**src/rtl/ysyx_22040895_lsu_pkg.sv**
```systemverilog
// Shared definitions for the load/store unit.
//  - sl encodings      : SL_NONE / SL_STORE / SL_LOAD (11 also means "none")
//  - munit encodings   : MU_B / MU_H / MU_W / MU_D (access size 1/2/4/8 bytes)
//  - lsu_state_e       : FSM state encoding (IDLE, REQ, RESP, DONE)
//  - XLEN / MASK_W     : default datapath and byte-strobe widths
//  - is_misaligned()   : natural-alignment check for an access
package ysyx_22040895_lsu_pkg;

  localparam int XLEN   = 64;
  localparam int MASK_W = XLEN / 8;

  localparam logic [1:0] SL_NONE  = 2'b00;
  localparam logic [1:0] SL_STORE = 2'b01;
  localparam logic [1:0] SL_LOAD  = 2'b10;

  localparam logic [1:0] MU_B = 2'b00;
  localparam logic [1:0] MU_H = 2'b01;
  localparam logic [1:0] MU_W = 2'b10;
  localparam logic [1:0] MU_D = 2'b11;

  typedef enum logic [1:0] {
    ST_IDLE = 2'b00,
    ST_REQ  = 2'b01,
    ST_RESP = 2'b10,
    ST_DONE = 2'b11
  } lsu_state_e;

  // An access is misaligned when the address is not a multiple of its size.
  function automatic logic is_misaligned(input logic [2:0] off, input logic [1:0] munit);
    logic mis;
    unique case (munit)
      MU_B:    mis = 1'b0;
      MU_H:    mis = off[0];
      MU_W:    mis = |off[1:0];
      default: mis = |off;
    endcase
    return mis;
  endfunction

endpackage

```
**src/rtl/ysyx_22040895_lsu_align.sv**
```systemverilog
// Combinational lane alignment for the LSU.
// Ports:
//  off_i      : byte offset of the access inside the 8-byte beat
//  size_i     : access size (munit encoding)
//  unsigned_i : 1 = zero-extend loads (ignored for doubles)
//  wdata_i    : store data, value in the low bytes
//  rdata_i    : aligned 8-byte read beat from memory
//  wmask_o    : byte strobes for the store
//  wdata_o    : store data moved onto its byte lanes
//  rdata_o    : load value extracted from its lanes and extended to XLEN
module ysyx_22040895_lsu_align
  import ysyx_22040895_lsu_pkg::*;
#(
  parameter int XLEN   = 64,
  parameter int MASK_W = XLEN / 8
) (
  input  logic [2:0]        off_i,
  input  logic [1:0]        size_i,
  input  logic              unsigned_i,
  input  logic [XLEN-1:0]   wdata_i,
  input  logic [XLEN-1:0]   rdata_i,
  output logic [MASK_W-1:0] wmask_o,
  output logic [XLEN-1:0]   wdata_o,
  output logic [XLEN-1:0]   rdata_o
);

  logic [5:0]        bit_sh;
  logic [MASK_W-1:0] base_mask;
  logic [XLEN-1:0]   rd_sh;

  assign bit_sh = {off_i, 3'b000};

  always_comb begin
    base_mask = '0;
    unique case (size_i)
      MU_B:    base_mask = MASK_W'(8'h01);
      MU_H:    base_mask = MASK_W'(8'h03);
      MU_W:    base_mask = MASK_W'(8'h0F);
      default: base_mask = MASK_W'(8'hFF);
    endcase
  end

  assign wmask_o = base_mask << off_i;
  assign wdata_o = wdata_i << bit_sh;
  assign rd_sh   = rdata_i >> bit_sh;

  always_comb begin
    rdata_o = '0;
    unique case (size_i)
      MU_B: rdata_o = unsigned_i ? {{(XLEN-8){1'b0}}, rd_sh[7:0]}
                                 : {{(XLEN-8){rd_sh[7]}}, rd_sh[7:0]};
      MU_H: rdata_o = unsigned_i ? {{(XLEN-16){1'b0}}, rd_sh[15:0]}
                                 : {{(XLEN-16){rd_sh[15]}}, rd_sh[15:0]};
      MU_W: rdata_o = unsigned_i ? {{(XLEN-32){1'b0}}, rd_sh[31:0]}
                                 : {{(XLEN-32){rd_sh[31]}}, rd_sh[31:0]};
      default: rdata_o = rd_sh;
    endcase
  end

endmodule

```
**src/rtl/ysyx_22040895_lsu.sv**
```systemverilog
// Load/store unit between EX and WB: one data-memory access per request.
// Ports:
//  clk, rst (sync, active low)
//  start/sl/munit/unsigned/mwe/addr/wdata *_i_lsu : request from EX (sampled in IDLE)
//  busy/done/rdata/misalign *_o_lsu               : status and load result to the pipeline
//  mem_req_* / mem_rsp_*                          : valid/ready memory port, 8-byte beats
//  dbg_state_o_lsu                                : current FSM state
// Handshake: a request is transferred on a cycle where mem_req_valid and
// mem_req_ready are both high; valid and every request field stay stable
// until that cycle. Read data is taken only in RESP, i.e. no earlier than the
// cycle after the request was accepted.
module ysyx_22040895_lsu
  import ysyx_22040895_lsu_pkg::*;
#(
  parameter int XLEN   = 64,
  parameter int MASK_W = XLEN / 8
) (
  input  logic              clk,
  input  logic              rst,
  input  logic              start_i_lsu,
  input  logic [1:0]        sl_i_lsu,
  input  logic [1:0]        munit_i_lsu,
  input  logic              unsigned_i_lsu,
  input  logic              mwe_i_lsu,
  input  logic [XLEN-1:0]   addr_i_lsu,
  input  logic [XLEN-1:0]   wdata_i_lsu,
  output logic              busy_o_lsu,
  output logic              done_o_lsu,
  output logic [XLEN-1:0]   rdata_o_lsu,
  output logic              misalign_o_lsu,
  output logic              mem_req_valid_o_lsu,
  input  logic              mem_req_ready_i_lsu,
  output logic              mem_we_o_lsu,
  output logic [XLEN-1:0]   mem_addr_o_lsu,
  output logic [MASK_W-1:0] mem_wmask_o_lsu,
  output logic [XLEN-1:0]   mem_wdata_o_lsu,
  input  logic              mem_rsp_valid_i_lsu,
  input  logic [XLEN-1:0]   mem_rdata_i_lsu,
  output lsu_state_e        dbg_state_o_lsu
);

  lsu_state_e      state_q, state_d;
  logic [XLEN-1:0] addr_q, addr_d;
  logic [1:0]      size_q, size_d;
  logic            uns_q, uns_d;
  logic [XLEN-1:0] wdata_q, wdata_d;
  logic            we_q, we_d;
  logic            mis_q, mis_d;
  logic [XLEN-1:0] rdata_q, rdata_d;

  logic [MASK_W-1:0] wmask_al;
  logic [XLEN-1:0]   wdata_al;
  logic [XLEN-1:0]   rdata_ext;

  ysyx_22040895_lsu_align #(.XLEN(XLEN), .MASK_W(MASK_W)) u_align (
    .off_i      (addr_q[2:0]),
    .size_i     (size_q),
    .unsigned_i (uns_q),
    .wdata_i    (wdata_q),
    .rdata_i    (mem_rdata_i_lsu),
    .wmask_o    (wmask_al),
    .wdata_o    (wdata_al),
    .rdata_o    (rdata_ext)
  );

  always_ff @(posedge clk) begin
    if (!rst) begin
      state_q <= ST_IDLE;
      addr_q  <= '0;
      size_q  <= '0;
      uns_q   <= 1'b0;
      wdata_q <= '0;
      we_q    <= 1'b0;
      mis_q   <= 1'b0;
      rdata_q <= '0;
    end else begin
      state_q <= state_d;
      addr_q  <= addr_d;
      size_q  <= size_d;
      uns_q   <= uns_d;
      wdata_q <= wdata_d;
      we_q    <= we_d;
      mis_q   <= mis_d;
      rdata_q <= rdata_d;
    end
  end

  always_comb begin
    state_d = state_q;
    addr_d  = addr_q;
    size_d  = size_q;
    uns_d   = uns_q;
    wdata_d = wdata_q;
    we_d    = we_q;
    mis_d   = mis_q;
    rdata_d = rdata_q;
    unique case (state_q)
      ST_IDLE: begin
        if (start_i_lsu) begin
          mis_d = 1'b0;
          if (sl_i_lsu == SL_STORE || sl_i_lsu == SL_LOAD) begin
            addr_d  = addr_i_lsu;
            size_d  = munit_i_lsu;
            uns_d   = unsigned_i_lsu;
            wdata_d = wdata_i_lsu;
            we_d    = mwe_i_lsu;
            if (is_misaligned(addr_i_lsu[2:0], munit_i_lsu)) begin
              mis_d   = 1'b1;
              state_d = ST_DONE;
            end else begin
              state_d = ST_REQ;
            end
          end else begin
            // No memory operation: complete immediately, rdata untouched.
            state_d = ST_DONE;
          end
        end
      end
      ST_REQ: begin
        if (mem_req_ready_i_lsu) begin
          state_d = we_q ? ST_DONE : ST_RESP;
        end
      end
      ST_RESP: begin
        if (mem_rsp_valid_i_lsu) begin
          rdata_d = rdata_ext;
          state_d = ST_DONE;
        end
      end
      default: state_d = ST_IDLE;
    endcase
  end

  assign busy_o_lsu          = (state_q != ST_IDLE);
  assign done_o_lsu          = (state_q == ST_DONE);
  assign misalign_o_lsu      = (state_q == ST_DONE) && mis_q;
  assign rdata_o_lsu         = rdata_q;
  assign mem_req_valid_o_lsu = (state_q == ST_REQ);
  assign mem_we_o_lsu        = we_q;
  assign mem_addr_o_lsu      = {addr_q[XLEN-1:3], 3'b000};
  assign mem_wmask_o_lsu     = (state_q == ST_REQ && we_q) ? wmask_al : '0;
  assign mem_wdata_o_lsu     = wdata_al;
  assign dbg_state_o_lsu     = state_q;

endmodule

```
**config.mk**
```make
export PLATFORM = ihp-sg13g2
export DESIGN_NAME = ysyx_22040895_lsu
export DESIGN_NICKNAME = d
export VERILOG_FILES = /design/src/rtl/ysyx_22040895_lsu_pkg.sv /design/src/rtl/ysyx_22040895_lsu_align.sv /design/src/rtl/ysyx_22040895_lsu.sv
export SDC_FILE = /design/constraint.sdc
export NUM_CORES = 1
export LEC_CHECK = 0
export ABC_CLOCK_PERIOD_IN_PS = 3600
export BUFFER_PORTS_ARGS = -buffer_cell sg13g2_buf_2
export CAP_MARGIN = 20
export CORE_MARGIN = 20
export CORE_UTILIZATION = 56
export DETAILED_ROUTE_END_ITERATION = 7
export GPL_TIMING_DRIVEN = 1
export PLACE_DENSITY = 0.95
export SLEW_MARGIN = 20
export SYNTH_ARGS = -nofsm -noshare
export SYNTH_HDL_FRONTEND = slang
export SYNTH_SLANG_ARGS = --single-unit
```
**constraint.sdc**
```tcl
create_clock -name clk -period 3.6 [get_ports clk]
set_clock_uncertainty 0.2 [all_clocks]
set_input_delay 0.54 -clock clk [delete_from_list [all_inputs] [get_ports clk]]
set_output_delay 0.54 -clock clk [all_outputs]
set_load 0.02 [all_outputs]
```
# Word level (Yosys, flattened, before mapping)
# Index checks and enable logic that the tools add are counted.
# classes
bitwise_logic	0
eq_ne	12
shift	3
n_reduce_logical	13
n_mul	0
n_mux	19
magnitude_cmp	0
addsub	0
div	0
# op_table
cell	n
64-bit two-way mux	3
64-bit case mux with 3 select lines	1
64-bit by 6-bit left shift with 64-bit output	1
64-bit by 6-bit right shift with 64-bit output	1
8-bit case mux with 3 select lines	1
2-bit equality test (second input constant)	5
2-bit two-way mux	5
2-bit by 1-bit equality test with 1-bit output (second input constant)	4
8-bit two-way mux	1
8-bit by 3-bit left shift with 8-bit output	1
2-bit logical NOT	3
1-bit two-way mux	6
2-bit case mux with 3 select lines	1
3-bit AND reduction	2
2-bit inequality test (second input constant)	2
2-bit AND reduction	2
1-bit case mux with 3 select lines	1
3-bit OR reduction	1
1-bit logical AND	2
2-bit by 1-bit inequality test with 1-bit output (second input constant)	1
2-bit nonzero test	1
2-bit OR reduction	1
1-bit logical OR	1
# totals
word_cells	55
out_inout_bits	207
register_bits	199
romBits	0
mem_count	0
input_bits	203
ramBits	0
latch_bits	0

# Logic depth before layout (Yosys ltp)
# Gate-level depths: netlist (run 1).
# depth
word_depth	9
ltp_mapped	10
depth_no_buf	5

# Modules after synthesis
# From an unflattened synthesis (run 1), not the netlist that was laid out.
# unflattened
hier_cells	1266
area_unflattened_um2	23364.4
# modules_own_cells
mod	cells_each	area_per_inst_um2	instances
ysyx_22040895_lsu	739	16687.0	1
ysyx_22040895_lsu_align	527	6677.4	1

# Least setup slack after synthesis (run 1)
# No wires, ideal clock.
# synth_path
path_type	register to output
startpoint	register addr_q[1]
endpoint	output port mem_wmask_o_lsu[6]
path_stages_with_launch	9
t_required_ps	2860
slack_ps	1588
arrival_time_ps	1272
n_path_buf	5
path_cell_list	dfrbpq_1 > buf_16 > buf_4 > buf_4 > buf_4 > buf_2 > and2_1 > nor3_1 > nor4_1
# synth_via
elab_chain_cells	2
# synth_rtl
element	line	text
start, declared	ysyx_22040895_lsu.sv:43	logic [XLEN-1:0] addr_q, addr_d;
start signal, assigned	ysyx_22040895_lsu.sv:78	addr_q <= addr_d;
8-bit by 3-bit left shift with 8-bit output	ysyx_22040895_lsu_align.sv:43	assign wmask_o = base_mask << off_i;
8-bit two-way mux	ysyx_22040895_lsu.sv:141	assign mem_wmask_o_lsu = (state_q == ST_REQ && we_q) ? wmask_al : '0;
end, declared	ysyx_22040895_lsu.sv:35	output logic [MASK_W-1:0] mem_wmask_o_lsu,
# No other way between the ends.

# Final worst setup path (run 1)
# layout_path
startpoint	register addr_q[1]
endpoint	output port mem_wdata_o_lsu[49]
# layout_via
elab_chain_cells	1
# layout_rtl
element	line	text
64-bit by 6-bit left shift with 64-bit output	ysyx_22040895_lsu_align.sv:44	assign wdata_o = wdata_i << bit_sh;
end, declared	ysyx_22040895_lsu.sv:36	output logic [XLEN-1:0] mem_wdata_o_lsu,
# No other way between the ends.

==> flow_summary.json, run 1 <==
{
  "status": "finished with violations",
  "violations": "max-fanout violations",
  "synth.distinct_cells": 35,
  "insertion_delay_ns": 0.37,
  "cts_buffers": 49,
  "setup.worst_path.end_class": "output pin",
  "yosysSeqAreaShare_pct": 42.20,
  "path_clk_slew_ns": 0.03,
  "cts-root-buf": "buf_8",
  "die_h_um": 243.1,
  "start_util_pct": 56.93,
  "drc": 0,
  "tap_cells": 0,
  "syn_area_um2": 23100,
  "multi_input_comb_area_um2": 11580,
  "tns_ns": 0,
  "cts_tree": "done",
  "clk_path_buf_depth": 3,
  "place_congestion": 0.6395,
  "ys_ff_latch": 199,
  "core_area_um2": 40580,
  "num-nets-final": 2148,
  "synth_area_leaders": "dfrbpq_1, mux2_1, and2_1",
  "rows": 53,
  "synth_top_cell_area_share_pct": 42.20,
  "yosys_warnings": 1,
  "drt-total-wl_um": 66020,
  "finalCritPeriodShare_pct": 84.90,
  "tightest_slew_ns": 0.4397,
  "grt_pass1_vias": 11830,
  "power.leakage_uw": 0.9460,
  "cts_sinks": 199,
  "dieWidth_um": 243.1,
  "setup_slack_ns": 0.5436,
  "drt-initial-drc-count": 1153,
  "viasPerCell": 6.272,
  "power.density_nw_per_um2": 217.0,
  "post_cts_resized": 0,
  "grt_antenna_before_repair": 0,
  "dr.pass1.iters": 5,
  "arrival_ns": 2.32,
  "io_buffers": 406,
  "detail-route-antenna-nets": 0,
  "vias": 12230,
  "start_kind": "flop",
  "required_ns": 2.86,
  "synth-main-ff-cell": "dfrbpq_1",
  "post-route-min-period_ns": 3.056,
  "num-fill-cells": 1710,
  "cts_setup_buffers": 0,
  "grt-ovfl-total": 0,
  "synth.largest_area_cell": "dfrbpq_1",
  "slew_headroom_pct": 82.47,
  "antennaDiodeCount": 0,
  "hold_path_class": "reg2reg",
  "grt_pass1_wl_um": 95280,
  "io-pin-count": 410,
  "vdd_drop_max_mv": 4.677,
  "register_area_um2": 9749,
  "drive_gt1_share_pct": 25.13,
  "hold_viol": 0,
  "rsz0062_at_grt": "no",
  "syn_inst": 1320,
  "drv_cap": 0,
  "timing.fmax_mhz": 327.2,
  "place_hpwl_um": 54000,
  "path_class": "reg2out",
  "drv_fanout": 1,
  "cts_hold_buf": 0,
  "place_ws_ns": 0.9890,
  "wire_per_inst_um": 33.86,
  "maxSlewViolCount": 0,
  "cp_max_fo": 8,
  "setup_violations": 0,
  "grt_start_max_net_pins": 17,
  "htree_levels": 5,
  "avgSynthCellArea_um2": 17.50,
  "grt_usage_pct": 14.26,
  "area_growth_pct": 26.38,
  "die_area_um2": 59100
}
Yosys cell counts, drive strengths merged (15+ instances only):
cell / instances
nor3: 16
nand3: 23
mux2: 226
mux4: 36
a22oi: 33
nand2b: 15
a21oi: 105
nand2: 95
o21ai: 98
buf: 189
nor2: 53
and2: 172
dfrbpq: 199
final cells by class:
cell class | count | share of cell area (%)
Sequential cell | 199 | 33.39
Clock inverter | 7 | 0.1305
Tie cell | 202 | 5.021
Multi-Input combinational cell | 924 | 39.67
Timing Repair Buffer | 563 | 16.52
Inverter | 6 | 0.1119
Clock buffer | 49 | 5.152
worst max-delay path, stage by stage, from the launching register on:
cell	delay (ns)
dfrbpq_1	0.27
buf_1	0.20
buf_1	0.21
buf_1	0.23
buf_1	0.21
buf_1	0.22
mux2_1	0.23
a22oi_1	0.13
o21ai_1	0.10
buf_2	0.13
where the power goes:
group / switching [µW] / internal [µW]
registers: 76.6 / 3180
clock network: 724 / 1330
logic: 553 / 477
total: 1350 / 4980
final timing paths:
kind / from / cells past startpoint / slack [ns] / to
worst max-delay path: addr_q[1] / 9 / 0.54 / mem_wdata_o_lsu[49]
worst min-delay path: rdata_o_lsu[2] / 2 / 0.12 / rdata_o_lsu[2]
worst max register to register: addr_q[0] / 10 / 1.04 / rdata_o_lsu[11]
worst min register to register: rdata_o_lsu[2] / 2 / 0.12 / rdata_o_lsu[2]
metrics by stage:
step / util (%) / cells / total power, µW / hold slack [ns] / cell area (µm²)
3_3_place_gp: 68.14 / 1894 / 4245 / 0.09884 / 27650
4_1_cts: 71.94 / 1950 / 6326 / 0.1171 / 29200
3_5_place_dp: 68.14 / 1894 / 4283 / 0.1080 / 27650
5_1_grt: 71.94 / 1950 / 6520 / 0.1399 / 29200
6_report: 71.94 / 1950 / 6334 / 0.1244 / 29200
2_1_floorplan: - / 1520 / 3937 / 0.1314 / 24550
metal layers:
metal   GRT usage, %  routed length, µm
Metal2         36.78              33080
Metal3         20.52              26790
Metal4         1.421               5740
Metal5        0.2180                415
registers in the layout, indices dropped and copies added, names as in the netlist:
register,cells
size_q,2
wdata_q,64
dbg_state_o_lsu,2
rdata_o_lsu,64
mis_q,1
uns_q,1
addr_q,64
mem_we_o_lsu,1
placed cells by master (no fill, tap or decap):
master / n
mux2_1: 225
inv_1: 13
a21oi_2: 30
nor3_2: 1
a22oi_1: 33
nand3_1: 23
and3_2: 1
a221oi_1: 11
xnor2_1: 1
a21o_1: 3
nor4_1: 2
and2_1: 172
o21ai_1: 98
nor2b_1: 6
mux4_1: 36
nor2_1: 52
nand3b_1: 2
or2_1: 14
and3_1: 3
buf_16: 16
a21oi_1: 75
nor3_1: 15
buf_1: 156
buf_8: 33
dfrbpq_1: 199
nor2_2: 1
nand2_1: 95
mux2_2: 1
nand2b_1: 15
or3_1: 8
tielo: 3
tiehi: 199
buf_2: 407
and4_1: 1
kinds of logic (layout without fill, tap and decap cells):
logic type,after synthesis,in the layout,synth area share [%]
buf+inv,195,625,7.603
compound gates,250,250,11.09
mux,262,262,23.70
simple gates,411,411,15.29
flops,199,199,42.20
other cells,2,202,0.06284
xor+xnor,1,1,0.06284
Note: power is estimated with default switching activity, not from simulation.
==> inputs of run 2 (changes only) <==
- ABC_CLOCK_PERIOD_IN_PS: 3600 -> 2700
- CORE_UTILIZATION: 56 -> 49
- PLACE_DENSITY: 0.95 -> 0.91
- clock period: 3.6 -> 2.7 ns (I/O delays scaled with it)
==> flow_summary.json, run 2 (synthesis gave the netlist of run 1 again) <==
{
  "status": "finished with violations",
  "violations": "max-fanout violations",
  "whs_endpoint": "dbg_state_o_lsu[1]",
  "rows": 56,
  "start_util_pct": 50.30,
  "critPathSlowestCell": "dfrbpq_1",
  "path_cells": "buf_1, buf_1, buf_1, buf_1, mux2_1, mux4_1, buf_2",
  "die_h_um": 257.1,
  "cpPeakStageDelay_ns": 0.25,
  "holdWs_ns": 0.03098,
  "final_cells": 1952,
  "io_buffers": 406,
  "viasPerCell": 6.134,
  "cts_buffers": 49,
  "setup_violations": 0,
  "reg2reg_to": "rdata_o_lsu[8]",
  "required_ns": 2.10,
  "area_growth_pct": 26.52,
  "drc": 0,
  "tap_cells": 0,
  "grt_antenna_before_repair": 0,
  "hold_viol": 0,
  "r2r-start": "addr_q[0]",
  "multi_input_comb_area_um2": 11580,
  "crit_buf_inv": 5,
  "arrival_ns": 1.96,
  "antennaDiodeCount": 0,
  "wl_metal2_um": 32450,
  "layout_commonest_cell": "buf_2",
  "cts-root-buf": "buf_8",
  "post-route-min-period_ns": 2.564,
  "grt_start_max_net_pins": 17,
  "io-pin-count": 410,
  "core_area_um2": 45930,
  "r2r_setup_slack_ns": 0.48,
  "grt_pass1_vias": 11790,
  "cts_tree": "done",
  "num-nets-final": 2150,
  "path_clk_slew_ns": 0.03,
  "hold_path_class": "in2reg",
  "start_kind": "flop",
  "detail-route-antenna-nets": 0,
  "power.leakage_uw": 1.258,
  "vias": 11970,
  "wl_metal4_um": 4797,
  "tns_ns": 0,
  "grt_usage_pct": 12.54,
  "hold_path_depth": 3,
  "dr.pass1.iters": 5,
  "rsz0062_at_grt": "no",
  "power.density_nw_per_um2": 288.2,
  "finalCritPeriodShare_pct": 94.97,
  "clk_path_buf_depth": 3,
  "dp_cells": 1896,
  "slew_headroom_pct": 82.19,
  "timing.fmax_mhz": 390.0,
  "crit_cells": 7,
  "place_hpwl_um": 53980,
  "num-fill-cells": 2223,
  "vdd_drop_max_mv": 4.820,
  "drt-initial-drc-count": 882,
  "grt-ovfl-total": 0,
  "drv_cap": 0,
  "critical-path-top-delay-family": "buffers and inverters",
  "maxSlewViolCount": 0,
  "path_class": "reg2out",
  "drv_fanout": 1,
  "path_common_cell": "buf_1",
  "setup.worst_path.end_class": "output pin",
  "cts_sinks": 199,
  "hold_start": "mem_req_ready_i_lsu",
  "layout_common_cells": "buf_2, mux2_1, dfrbpq_1, tiehi, and2_1",
  "drive_gt1_share_pct": 25.46,
  "wl_metal3_um": 27760,
  "cp_max_fo": 8,
  "dieWidth_um": 257.1,
  "tightest_slew_ns": 0.4466,
  "rr_worst_depth": 10,
  "place_congestion": 0.6099,
  "insertion_delay_ns": 0.37,
  "htree_levels": 5,
  "grt_pass1_wl_um": 93690,
  "drt-total-wl_um": 65210,
  "wire_per_inst_um": 33.41,
  "register_area_um2": 9749,
  "critPathLaunch": "addr_q[1]",
  "die_area_um2": 66120
}
-- run 2: where the power goes --
group / internal (µW) / total, µW / switching, µW
combinational: 638 / 1360 / 723
clock: 1770 / 2720 / 955
sequential: 4240 / 4340 / 104
-- run 2: cell type report --
class / count / area share [%]
tie cells: 202 / 5.016
inverters: 6 / 0.1117
multi-input cells: 924 / 39.62
flip-flops and latches: 199 / 33.35
clock inverters: 7 / 0.1304
repair buffers: 565 / 16.62
clock buffers: 49 / 5.146
-- run 2: through the flow --
| step | setup slack, ns | total power, µW | util [%] | instance area, µm² |
|---|---|---|---|---|
| final | 0.1359 | 8425 | 63.64 | 29230 |
| after global routing | 0.01515 | 8693 | 63.64 | 29230 |
| after CTS | 0.09944 | 8437 | 63.64 | 29230 |
| after detailed placement | 0.5279 | 5711 | 60.28 | 27680 |
| after global placement | 0.5941 | 5672 | 60.28 | 27680 |
| after floorplan | 0.8234 | 5250 | - | 24550 |
-- run 2: tightest hold or removal path, cell delays in order --
cell and delay, ns:
buf_2 0.07, nand2_1 0.03, a221oi_1 0.06
-- run 2: repair_timing --
action / CTS / global route
gates resized for setup: 0 / 1
hold buffers: 0 / 0
setup buffers: 0 / 0
setup endpoints to repair: 0 / 3
-- run 2: metal layers --
metal | global-route usage (%) | share of wire [%]
Metal5 | 0.005255 | 0.31
Metal4 | 1.174 | 7.4
Metal3 | 18.90 | 43
Metal2 | 31.56 | 50
-- run 2: worst max-delay path by stage --
| stage | end |
|---|---|
| final | mem_wdata_o_lsu[57] |
| after global routing | mem_wdata_o_lsu[58] |
| after CTS | mem_wdata_o_lsu[62] |
| after detailed placement | rdata_o_lsu[8] |
| after global placement | mem_wdata_o_lsu[62] |
| after floorplan | mem_wmask_o_lsu[6] |
